<file path="config.mk">
export PLATFORM = asap7
export DESIGN_NAME = audio_sdm_out
export DESIGN_NICKNAME = d
export VERILOG_FILES = /design/src/rtl/audio_sdm_out.sv
export SDC_FILE = /design/constraint.sdc
export NUM_CORES = 1
export LEC_CHECK = 0
export ABC_AREA = 1
export BUFFER_PORTS_ARGS = -buffer_cell BUFx4_ASAP7_75t_R
export CAP_MARGIN = 40
export CORE_ASPECT_RATIO = 1.2
export CORE_MARGIN = 1
export CORE_UTILIZATION = 65
export CORNER = BC
export DETAILED_ROUTE_END_ITERATION = 10
export PLACE_DENSITY = 0.87
export SETUP_SLACK_MARGIN = 5.0
export SKIP_CTS_REPAIR_TIMING = 1
export SLEW_MARGIN = 5
export SYNTH_ARGS = -nofsm -noshare
export SYNTH_HDL_FRONTEND = slang
export SYNTH_SLANG_ARGS = --single-unit
export TNS_END_PERCENT = 10
</file>
<file path="constraint.sdc">
# times in ps, capacitances in fF
create_clock -name clk -period 590 [get_ports clk]
set_input_delay 29.5 -clock clk [delete_from_list [all_inputs] [get_ports clk]]
set_output_delay 29.5 -clock clk [all_outputs]
set_load 3 [all_outputs]
</file>
<file path="src/rtl/audio_sdm_out.sv">
// audio_sdm_out: sample FIFO feeding a first-order 1-bit sigma-delta modulator.
// Samples are signed 8-bit values queued upstream. A programmable period
// counter produces one sample tick every max(period_i,1) enabled clocks. Each
// tick moves the FIFO head into the current-sample register, or loads midscale
// and flags an underrun when the FIFO is empty. The modulator runs on every
// enabled clock and emits a pulse-density stream proportional to the sample.
module audio_sdm_out #(
   parameter int FIFO_DEPTH = 4,
   parameter int PERIOD_W   = 16
) (
   input  logic                          clk,
   input  logic                          reset_i,
   input  logic                          enable_i,
   input  logic [PERIOD_W-1:0]           period_i,
   input  logic                          sample_valid_i,
   input  logic [7:0]                    sample_data_i,
   output logic                          sample_ready_o,
   output logic [$clog2(FIFO_DEPTH):0]   fifo_level_o,
   output logic                          underrun_o,
   output logic                          audio_o
);

   localparam int PTR_W = $clog2(FIFO_DEPTH);
   localparam int LVL_W = PTR_W + 1;

   localparam logic [LVL_W-1:0] LEVEL_FULL = LVL_W'(FIFO_DEPTH);

   // FIFO storage and bookkeeping
   logic [7:0]          mem_q [FIFO_DEPTH];
   logic [PTR_W-1:0]    wr_ptr_q, wr_ptr_d;
   logic [PTR_W-1:0]    rd_ptr_q, rd_ptr_d;
   logic [LVL_W-1:0]    level_q,  level_d;

   // Sample timing
   logic [PERIOD_W-1:0] cnt_q, cnt_d;
   logic [PERIOD_W-1:0] reload_val;
   logic                tick;

   // Current sample and modulator state
   logic [7:0]          cur_q, cur_d;
   logic [7:0]          acc_q, acc_d;
   logic                audio_q, audio_d;
   logic                underrun_q, underrun_d;

   // Datapath helpers
   logic                push;
   logic                pop;
   logic                fifo_empty;
   logic [7:0]          mod_u;
   logic [8:0]          mod_sum;

   // A period of 0 behaves like 1, so the reload value never underflows.
   always_comb begin
      reload_val = '0;
      if (period_i != '0) begin
         reload_val = period_i - PERIOD_W'(1);
      end
   end

   // Period counter: free-running down-count while enabled, parked at the
   // reload value while muted so the first tick lands a full period later.
   // period_i is only looked at when reloading, so changes never disturb the
   // count already in progress.
   always_comb begin
      tick  = 1'b0;
      cnt_d = reload_val;
      if (enable_i) begin
         if (cnt_q == '0) begin
            tick  = 1'b1;
            cnt_d = reload_val;
         end else begin
            cnt_d = cnt_q - PERIOD_W'(1);
         end
      end
   end

   // Handshake and FIFO control. There is no bypass from the push port to the
   // pop side: a sample written during an empty-FIFO tick still underruns and
   // becomes the head for the following tick.
   always_comb begin
      fifo_empty     = (level_q == '0);
      sample_ready_o = reset_i || (level_q != LEVEL_FULL);
      push           = sample_valid_i && sample_ready_o && !reset_i;
      pop            = tick && !fifo_empty;
      underrun_d     = tick && fifo_empty;

      wr_ptr_d = wr_ptr_q;
      rd_ptr_d = rd_ptr_q;
      level_d  = level_q;

      if (push) begin
         wr_ptr_d = wr_ptr_q + PTR_W'(1);
      end
      if (pop) begin
         rd_ptr_d = rd_ptr_q + PTR_W'(1);
      end

      unique case ({push, pop})
         2'b10:   level_d = level_q + LVL_W'(1);
         2'b01:   level_d = level_q - LVL_W'(1);
         default: level_d = level_q;
      endcase
   end

   // Current-sample register: loads the FIFO head on a tick, falls back to
   // midscale (signed zero) on an underrun, otherwise holds, including while
   // playback is muted.
   always_comb begin
      cur_d = cur_q;
      if (pop) begin
         cur_d = mem_q[rd_ptr_q];
      end else if (underrun_d) begin
         cur_d = 8'h00;
      end
   end

   // First-order modulator. Flipping the sign bit maps the signed sample onto
   // 0..255, so the carry out of the 8-bit phase accumulator fires exactly u
   // times in any 256 clocks. Only the low eight bits are kept as state; the
   // carry is what goes to the pin. Muting clears the phase so playback
   // restarts from a known pattern.
   always_comb begin
      mod_u   = {~cur_q[7], cur_q[6:0]};
      mod_sum = {1'b0, acc_q} + {1'b0, mod_u};
      acc_d   = 8'h00;
      audio_d = 1'b0;
      if (enable_i) begin
         acc_d   = mod_sum[7:0];
         audio_d = mod_sum[8];
      end
   end

   // Sample storage; contents need no reset because level gates every read.
   always_ff @(posedge clk) begin
      if (push) begin
         mem_q[wr_ptr_q] <= sample_data_i;
      end
   end

   // Control and datapath state with synchronous reset; reset discards any
   // queued samples and never raises an underrun.
   always_ff @(posedge clk) begin
      if (reset_i) begin
         wr_ptr_q   <= '0;
         rd_ptr_q   <= '0;
         level_q    <= '0;
         cnt_q      <= reload_val;
         cur_q      <= 8'h00;
         acc_q      <= 8'h00;
         audio_q    <= 1'b0;
         underrun_q <= 1'b0;
      end else begin
         wr_ptr_q   <= wr_ptr_d;
         rd_ptr_q   <= rd_ptr_d;
         level_q    <= level_d;
         cnt_q      <= cnt_d;
         cur_q      <= cur_d;
         acc_q      <= acc_d;
         audio_q    <= audio_d;
         underrun_q <= underrun_d;
      end
   end

   // Registered outputs
   always_comb begin
      fifo_level_o = level_q;
      underrun_o   = underrun_q;
      audio_o      = audio_q;
   end

endmodule

</file>
==> flow_metrics.env, run 1 <==
export IMPL_cp_required_ps=629
export IMPL_cp_top_family="flip-flops"
export IMPL_finalMaxSlewViolations=0
export IMPL_via_per_inst=6.33
export IMPL_wl_m2_um=335
export IMPL_clock_sinks=75
export IMPL_postRouteAntennaNets=0
export IMPL_grt_remaining_overflow=0
export IMPL_critPathKind="reg2reg"
export IMPL_multi_input_area_um2=36.8
export IMPL_fin_crit_ps=265
export IMPL_insertedDiodeCount=0
export IMPL_reg2reg_depth=5
export IMPL_start_util=0.670
export IMPL_synth_compound_area_share=0.203
export IMPL_postSynthCellCount=488
export IMPL_vias=3853
export IMPL_ir_worst_vdd_v=0.00195
export IMPL_min_period_over_period=0.449
export IMPL_total_leakage_power_nw=42.6
export IMPL_final_cell_mix="NOR2x1, DFFHQNx1, AO21x1"
export IMPL_yosysWarningCount=1
export IMPL_drv_cap=0
export IMPL_fin_nets=558
export IMPL_hold_start="period_i[0]"
export IMPL_grt_max_degree=18
export IMPL_dp_hpwl_um=735
export IMPL_setup_violations_final=0
export IMPL_wl_per_cell_um=1.54
export IMPL_grt_pass1_vias=3874
export IMPL_cts_buffer_depth=2
export IMPL_synth_nets=517
export IMPL_wl_m3_um=526
export IMPL_worst_path_max_fanout=17
export IMPL_final_common_cell="NOR2x1"
export IMPL_final_layout_size_suffix_gt1_frac=0.286
export IMPL_status="complete, no violations"
export IMPL_rsz0062_at_grt="false"
export IMPL_synthTopCellsByArea="DFFHQNx1, NOR2x1, AO21x1, NAND2x1, AOI21x1"
export IMPL_yosysTopAreaCellShare=0.348
export IMPL_cp_arrival_ps=304
export IMPL_drtIter0Drc=24
export IMPL_yosys_area_share_simple=0.336
export IMPL_drc=0
export IMPL_nFillCells=468
export IMPL_grt_pass1_wl_um=1640
export IMPL_drt_pass1_iter_count=4
export IMPL_worstMarginPinSlew_ps=140
export IMPL_rows=39
export IMPL_synthXorXnorAreaFrac=0.0436
export IMPL_power_density_nw_per_um2=6860
export IMPL_cpPeakStageDelay_ps=95
export IMPL_ys_types=37
export IMPL_wirelength_um=937
export IMPL_die_w_um=11.0
export IMPL_setup_tns_ps=0
export IMPL_slew_limit_headroom=0.561
export IMPL_path_clk_slew_ps=25
export IMPL_hold_viol_final=0
export IMPL_clockRootBuffer="BUFx2"
export IMPL_hp_class="in2reg"
export IMPL_total_power_mw=0.472
export IMPL_path_buf_inv=1
export IMPL_seq_area_um2=21.9
export IMPL_whs_path_depth=3
export IMPL_gp_congestion=0.536
export IMPL_clk_latency_ps=47
export IMPL_holdPathEnd="cnt_q[0]"
export IMPL_cts_htree_levels=3
export IMPL_dp_slack_ps=329
export IMPL_die_area_um2=140
export IMPL_avgSynthCellArea_um2=0.129
export IMPL_synth_adder_area_share=0.00325
export IMPL_r2r_end="cur_q[2]"
export IMPL_numCtsBuffers=9
export IMPL_portBuffers=33
export IMPL_clock_skew_ps=3.80
export IMPL_synth_seq_area_share=0.348
export IMPL_area_delta_synth_final_pct=9.60
export IMPL_crit_chain="INVx1, NAND2x1, AO32x1, AO21x1, AND2x2"
export IMPL_yosys_register_bits=75
export IMPL_rrSetupSlack_ps=325
export IMPL_crit_slowest_cell="DFFHQNx1"
export IMPL_start_kind="flip-flop"
export IMPL_die_y_um=12.8
export IMPL_end_kind="flip-flop"
export IMPL_syn_area_um2=62.9
export IMPL_setup_ws_ps=325
export IMPL_final_core_util=0.734
export IMPL_gr_usage_all_layers=0.0885
export IMPL_fmax_mhz=3780
export IMPL_io_pins=34
export IMPL_yosysTopAreaCell="DFFHQNx1"
export IMPL_cts_tree="done"
export IMPL_wl_m4_um=51
export IMPL_synth_comb_area_leader="simple AND/OR/NAND/NOR gates"
export IMPL_core_area_um2=93.8
## synth_stat cells
cell / n
BUFx3: 4
AO21x2: 7
NOR2x2: 13
INVx5: 1
AND2x2: 22
BUFx6f: 2
AOI21x1: 24
OA21x2: 16
OAI22x1: 1
AND3x4: 1
FAx1: 1
NOR2x1: 85
NAND2x2: 6
NAND2x1: 50
INVx3: 3
AO21x1: 52
XNOR2x2: 8
DFFHQNx1: 75
AND4x1: 1
AND3x1: 12
NOR3x2: 1
OR4x1: 3
AND2x4: 3
OR5x1: 1
BUFx4f: 2
BUFx2: 4
OAI21x1: 17
NAND3x2: 2
OR2x2: 1
NAND3x1: 7
XOR2x2: 8
NOR3x1: 2
AO32x1: 8
XOR2x1: 1
BUFx12f: 3
INVx1: 39
INVx4: 2
## metal layers
metal  track usage  vias to the layer above  part of all wire
M7               0                        -                 0
M6               0                        0                 0
M5          0.0294                        0             0.026
M4          0.0281                       27             0.054
M3           0.203                      123              0.56
M2           0.167                     2046              0.36
M1               -                     1657                 -
## registers in the layout (all words and copies together) (netlist names), named ones only
signal / flops
acc_q: 8
audio_o: 1
cnt_q: 16
cur_q: 8
fifo_level_o: 3
mem_q: 32
rd_ptr_q: 2
underrun_o: 1
wr_ptr_q: 2
## final cells by class
| type | instances | area share |
|---|---|---|
| tap | 78 | 0.0330 |
| timing repair buffer | 45 | 0.0616 |
| sequential | 75 | 0.317 |
| inverter | 45 | 0.0320 |
| multi-input combinational | 353 | 0.535 |
| clock buffer | 12 | 0.0203 |
| clock inverter | 1 | 0.00106 |
## worst min-delay path, delay by kind of cell
family	cells	cell delay (ps)
AOI/OAI and AO/OA	1	6
buffers and inverters	2	28
## cells by family (layout without fill, tap and decap cells)
kind of cell,after synthesis,after routing
xor gates and xnor gates,17,17
buffers and inverters,60,103
DFF,75,75
AOI/OAI and AO/OA,125,125
and+or+nand+nor,210,210
adders and majority gates,1,1
## per-stage QoR
step / cells / hold WS, ps / area [um2]
after floorplan: 488 / 24.3 / 62.9
after global placement: 584 / 44.2 / 66.5
after detailed placement: 584 / 44.3 / 66.5
after CTS: 597 / -8.23 / 68.0
after global routing: 609 / 1.47 / 68.9
final: 609 / 4.84 / 68.9
## worst max-delay path by stage
stage | slack [ps] | end | cells after the start | from
after floorplan | 387 | wr_ptr_q[1] | 9 | fifo_level_o[2]
after global placement | 334 | cur_q[2] | 5 | flip-flop
after detailed placement | 329 | cur_q[6] | 5 | flip-flop
after CTS | 331 | cur_q[1] | 5 | flip-flop
after global routing | 321 | cur_q[3] | 5 | flip-flop
final | 325 | cur_q[2] | 5 | flip-flop
## power by group
group          switching [mW]  total, mW  internal (mW)
logic                  0.0415     0.0959         0.0543
registers              0.0260      0.255          0.229
clock network          0.0638      0.121         0.0572
Power figures use the tool's default switching activity.
==> run 2: changes to the inputs <==
--- a/config.mk
+++ b/config.mk
@@ -10,10 +10,10 @@
 export CAP_MARGIN = 40
 export CORE_ASPECT_RATIO = 1.2
 export CORE_MARGIN = 1
-export CORE_UTILIZATION = 65
+export CORE_UTILIZATION = 55
 export CORNER = BC
 export DETAILED_ROUTE_END_ITERATION = 10
-export PLACE_DENSITY = 0.87
+export PLACE_DENSITY = 0.78
 export SETUP_SLACK_MARGIN = 5.0
 export SKIP_CTS_REPAIR_TIMING = 1
 export SLEW_MARGIN = 5
==> constraint.sdc (replaced) <==
# times in ps, capacitances in fF
create_clock -name clk -period 222 [get_ports clk]
set_input_delay 11.1 -clock clk [delete_from_list [all_inputs] [get_ports clk]]
set_output_delay 11.1 -clock clk [all_outputs]
set_load 3 [all_outputs]
==> flow_metrics.env, run 2 (synthesized netlist as in run 1, its figures left out) <==
export IMPL_dp_hpwl_um=756
export IMPL_insertedDiodeCount=0
export IMPL_final_layout_size_suffix_gt1_frac=0.347
export IMPL_slew_limit_headroom=0.654
export IMPL_cts_htree_levels=3
export IMPL_portBuffers=33
export IMPL_power_switching_mw=0.374
export IMPL_total_leakage_power_nw=46.6
export IMPL_intPower_mw=1.08
export IMPL_cts_buffer_depth=2
export IMPL_end_kind="flip-flop"
export IMPL_clock_skew_ps=3.22
export IMPL_drc=0
export IMPL_die_area_um2=161
export IMPL_nFillCells=588
export IMPL_top_register="mem_q"
export IMPL_final_core_util=0.654
export IMPL_min_period_over_period=0.948
export IMPL_setup_tns_ps=0
export IMPL_wl_per_cell_um=1.53
export IMPL_hold_start="period_i[0]"
export IMPL_fin_area_um2=73.8
export IMPL_ir_worst_vdd_v=0.00697
export IMPL_reg_largest_list="mem_q: 32 flops, cnt_q: 16 flops"
export IMPL_clkPwrFrac=0.345
export IMPL_start_util=0.557
export IMPL_timing_rr_start="cnt_q[0]"
export IMPL_die_w_um=11.8
export IMPL_vias=4062
export IMPL_grt_remaining_overflow=0
export IMPL_path_clk_slew_ps=17
export IMPL_setup_ws_ps=11.4
export IMPL_cp_arrival_ps=256
export IMPL_power_density_nw_per_um2=19700
export IMPL_crit_slowest_cell="DFFHQNx2"
export IMPL_gr_usage_all_layers=0.0779
export IMPL_status="complete, no violations"
export IMPL_clock_sinks=75
export IMPL_cts_tree="done"
export IMPL_wirelength_um=1020
export IMPL_die_y_um=13.7
export IMPL_grt_max_degree=18
export IMPL_total_power_mw=1.46
export IMPL_rsz0062_at_grt="true"
export IMPL_area_delta_synth_final_pct=17.5
export IMPL_swShare=0.257
export IMPL_start_kind="flip-flop"
export IMPL_p_seq_frac=0.464
export IMPL_fin_nets=601
export IMPL_cp_common_cell="NOR2x2"
export IMPL_drt_pass1_iter_count=3
export IMPL_final_common_cell="NOR2x1"
export IMPL_drv_cap=0
export IMPL_via_per_inst=6.13
export IMPL_cp_top_family="simple AND/OR/NAND/NOR gates"
export IMPL_hp_class="in2reg"
export IMPL_final_cell_mix="NOR2x1, DFFHQNx1, AO21x1"
export IMPL_worst_path_max_fanout=7
export IMPL_worstMarginPinSlew_ps=111
export IMPL_io_pins=34
export IMPL_grt_pass1_wl_um=1650
export IMPL_dp_slack_ps=5.22
export IMPL_critPathKind="reg2reg"
export IMPL_gp_congestion=0.523
export IMPL_path_buf_inv=1
export IMPL_setup_violations_final=0
export IMPL_postRouteAntennaNets=0
export IMPL_placed_cell_area_um2=68.0
export IMPL_comb_power_share=0.190
export IMPL_largest_register_ffs=32
export IMPL_fmax_mhz=4750
export IMPL_multi_input_area_um2=36.8
export IMPL_clk_latency_ps=48
export IMPL_clockRootBuffer="BUFx4"
export IMPL_grt_pass1_vias=3916
export IMPL_finalMaxSlewViolations=0
export IMPL_rrSetupSlack_ps=11
export IMPL_rows=43
export IMPL_cp_required_ps=268
export IMPL_seq_area_um2=21.9
export IMPL_crit_chain="NAND2x2, NOR2x2, NAND2x2, NOR2x2, NOR2x2, AOI21x1, BUFx3, AO21x1"
export IMPL_numCtsBuffers=9
export IMPL_hold_viol_final=0
export IMPL_fin_crit_ps=211
export IMPL_cpPeakStageDelay_ps=51
export IMPL_cp_startpoint="cnt_q[0]"
export IMPL_drtIter0Drc=40
export IMPL_core_area_um2=113
==> run 2: cell types whose count changed in the layout (fill, tap and decap cells not counted), moves of 2 or more <==
| cell | change |
|---|---|
| BUFx3 | +9 |
| BUFx12 | +2 |
| BUFx4 | +9 |
| BUFx6f | +3 |
| BUFx2 | +21 |
==> run 2: layout make-up <==
| type | count | share of cell area |
|---|---|---|
| Tap cell | 86 | 0.0340 |
| Clock inverter | 2 | 0.00237 |
| Inverter | 45 | 0.0300 |
| Multi-Input combinational cell | 353 | 0.499 |
| Clock buffer | 14 | 0.0338 |
| Timing Repair Buffer | 88 | 0.105 |
| Sequential cell | 75 | 0.296 |
==> run 2: path summary, 6_finish.rpt <==
| kind | to | cells past startpoint |
|---|---|---|
| setup reg to reg | cnt_q[5] | 8 |
| hold reg to reg | acc_q[0] | 2 |
| setup / recovery | cnt_q[5] | 8 |
| hold / removal | cnt_q[0] | 4 |
==> run 2: metrics by stage <==
stage	std cells	hold slack [ps]
3_3_place_gp	604	28.1
2_1_floorplan	488	5.90
3_5_place_dp	604	28.1
6_report	663	2.80
5_1_grt	663	0.731
4_1_cts	620	-23.7
==> run 2: power groups by stage <==
stage               clock network (mW)  logic [mW]  registers (mW)
detailed placement                   0       0.260           0.695
global route                     0.523       0.290           0.680
finish                           0.503       0.277           0.676
CTS                              0.507       0.261           0.676
floorplan                            0       0.219           0.690
global placement                     0       0.257           0.694
==> run 2: layer usage <==
metal | up-vias | GRT usage | wire, um
M1 | 1746 | - | -
M2 | 2140 | 0.153 | 356
M3 | 149 | 0.176 | 577
M4 | 27 | 0.0221 | 57
M5 | 0 | 0.0238 | 24
M6 | 0 | 0 | 0
M7 | - | 0 | 0
==> run 2: tightest hold or removal path: cells and delay by family <==
| kind | cells | cell delay (ps) |
|---|---|---|
| AOI/OAI and AO/OA | 1 | 6 |
| buffers and inverters | 3 | 42 |
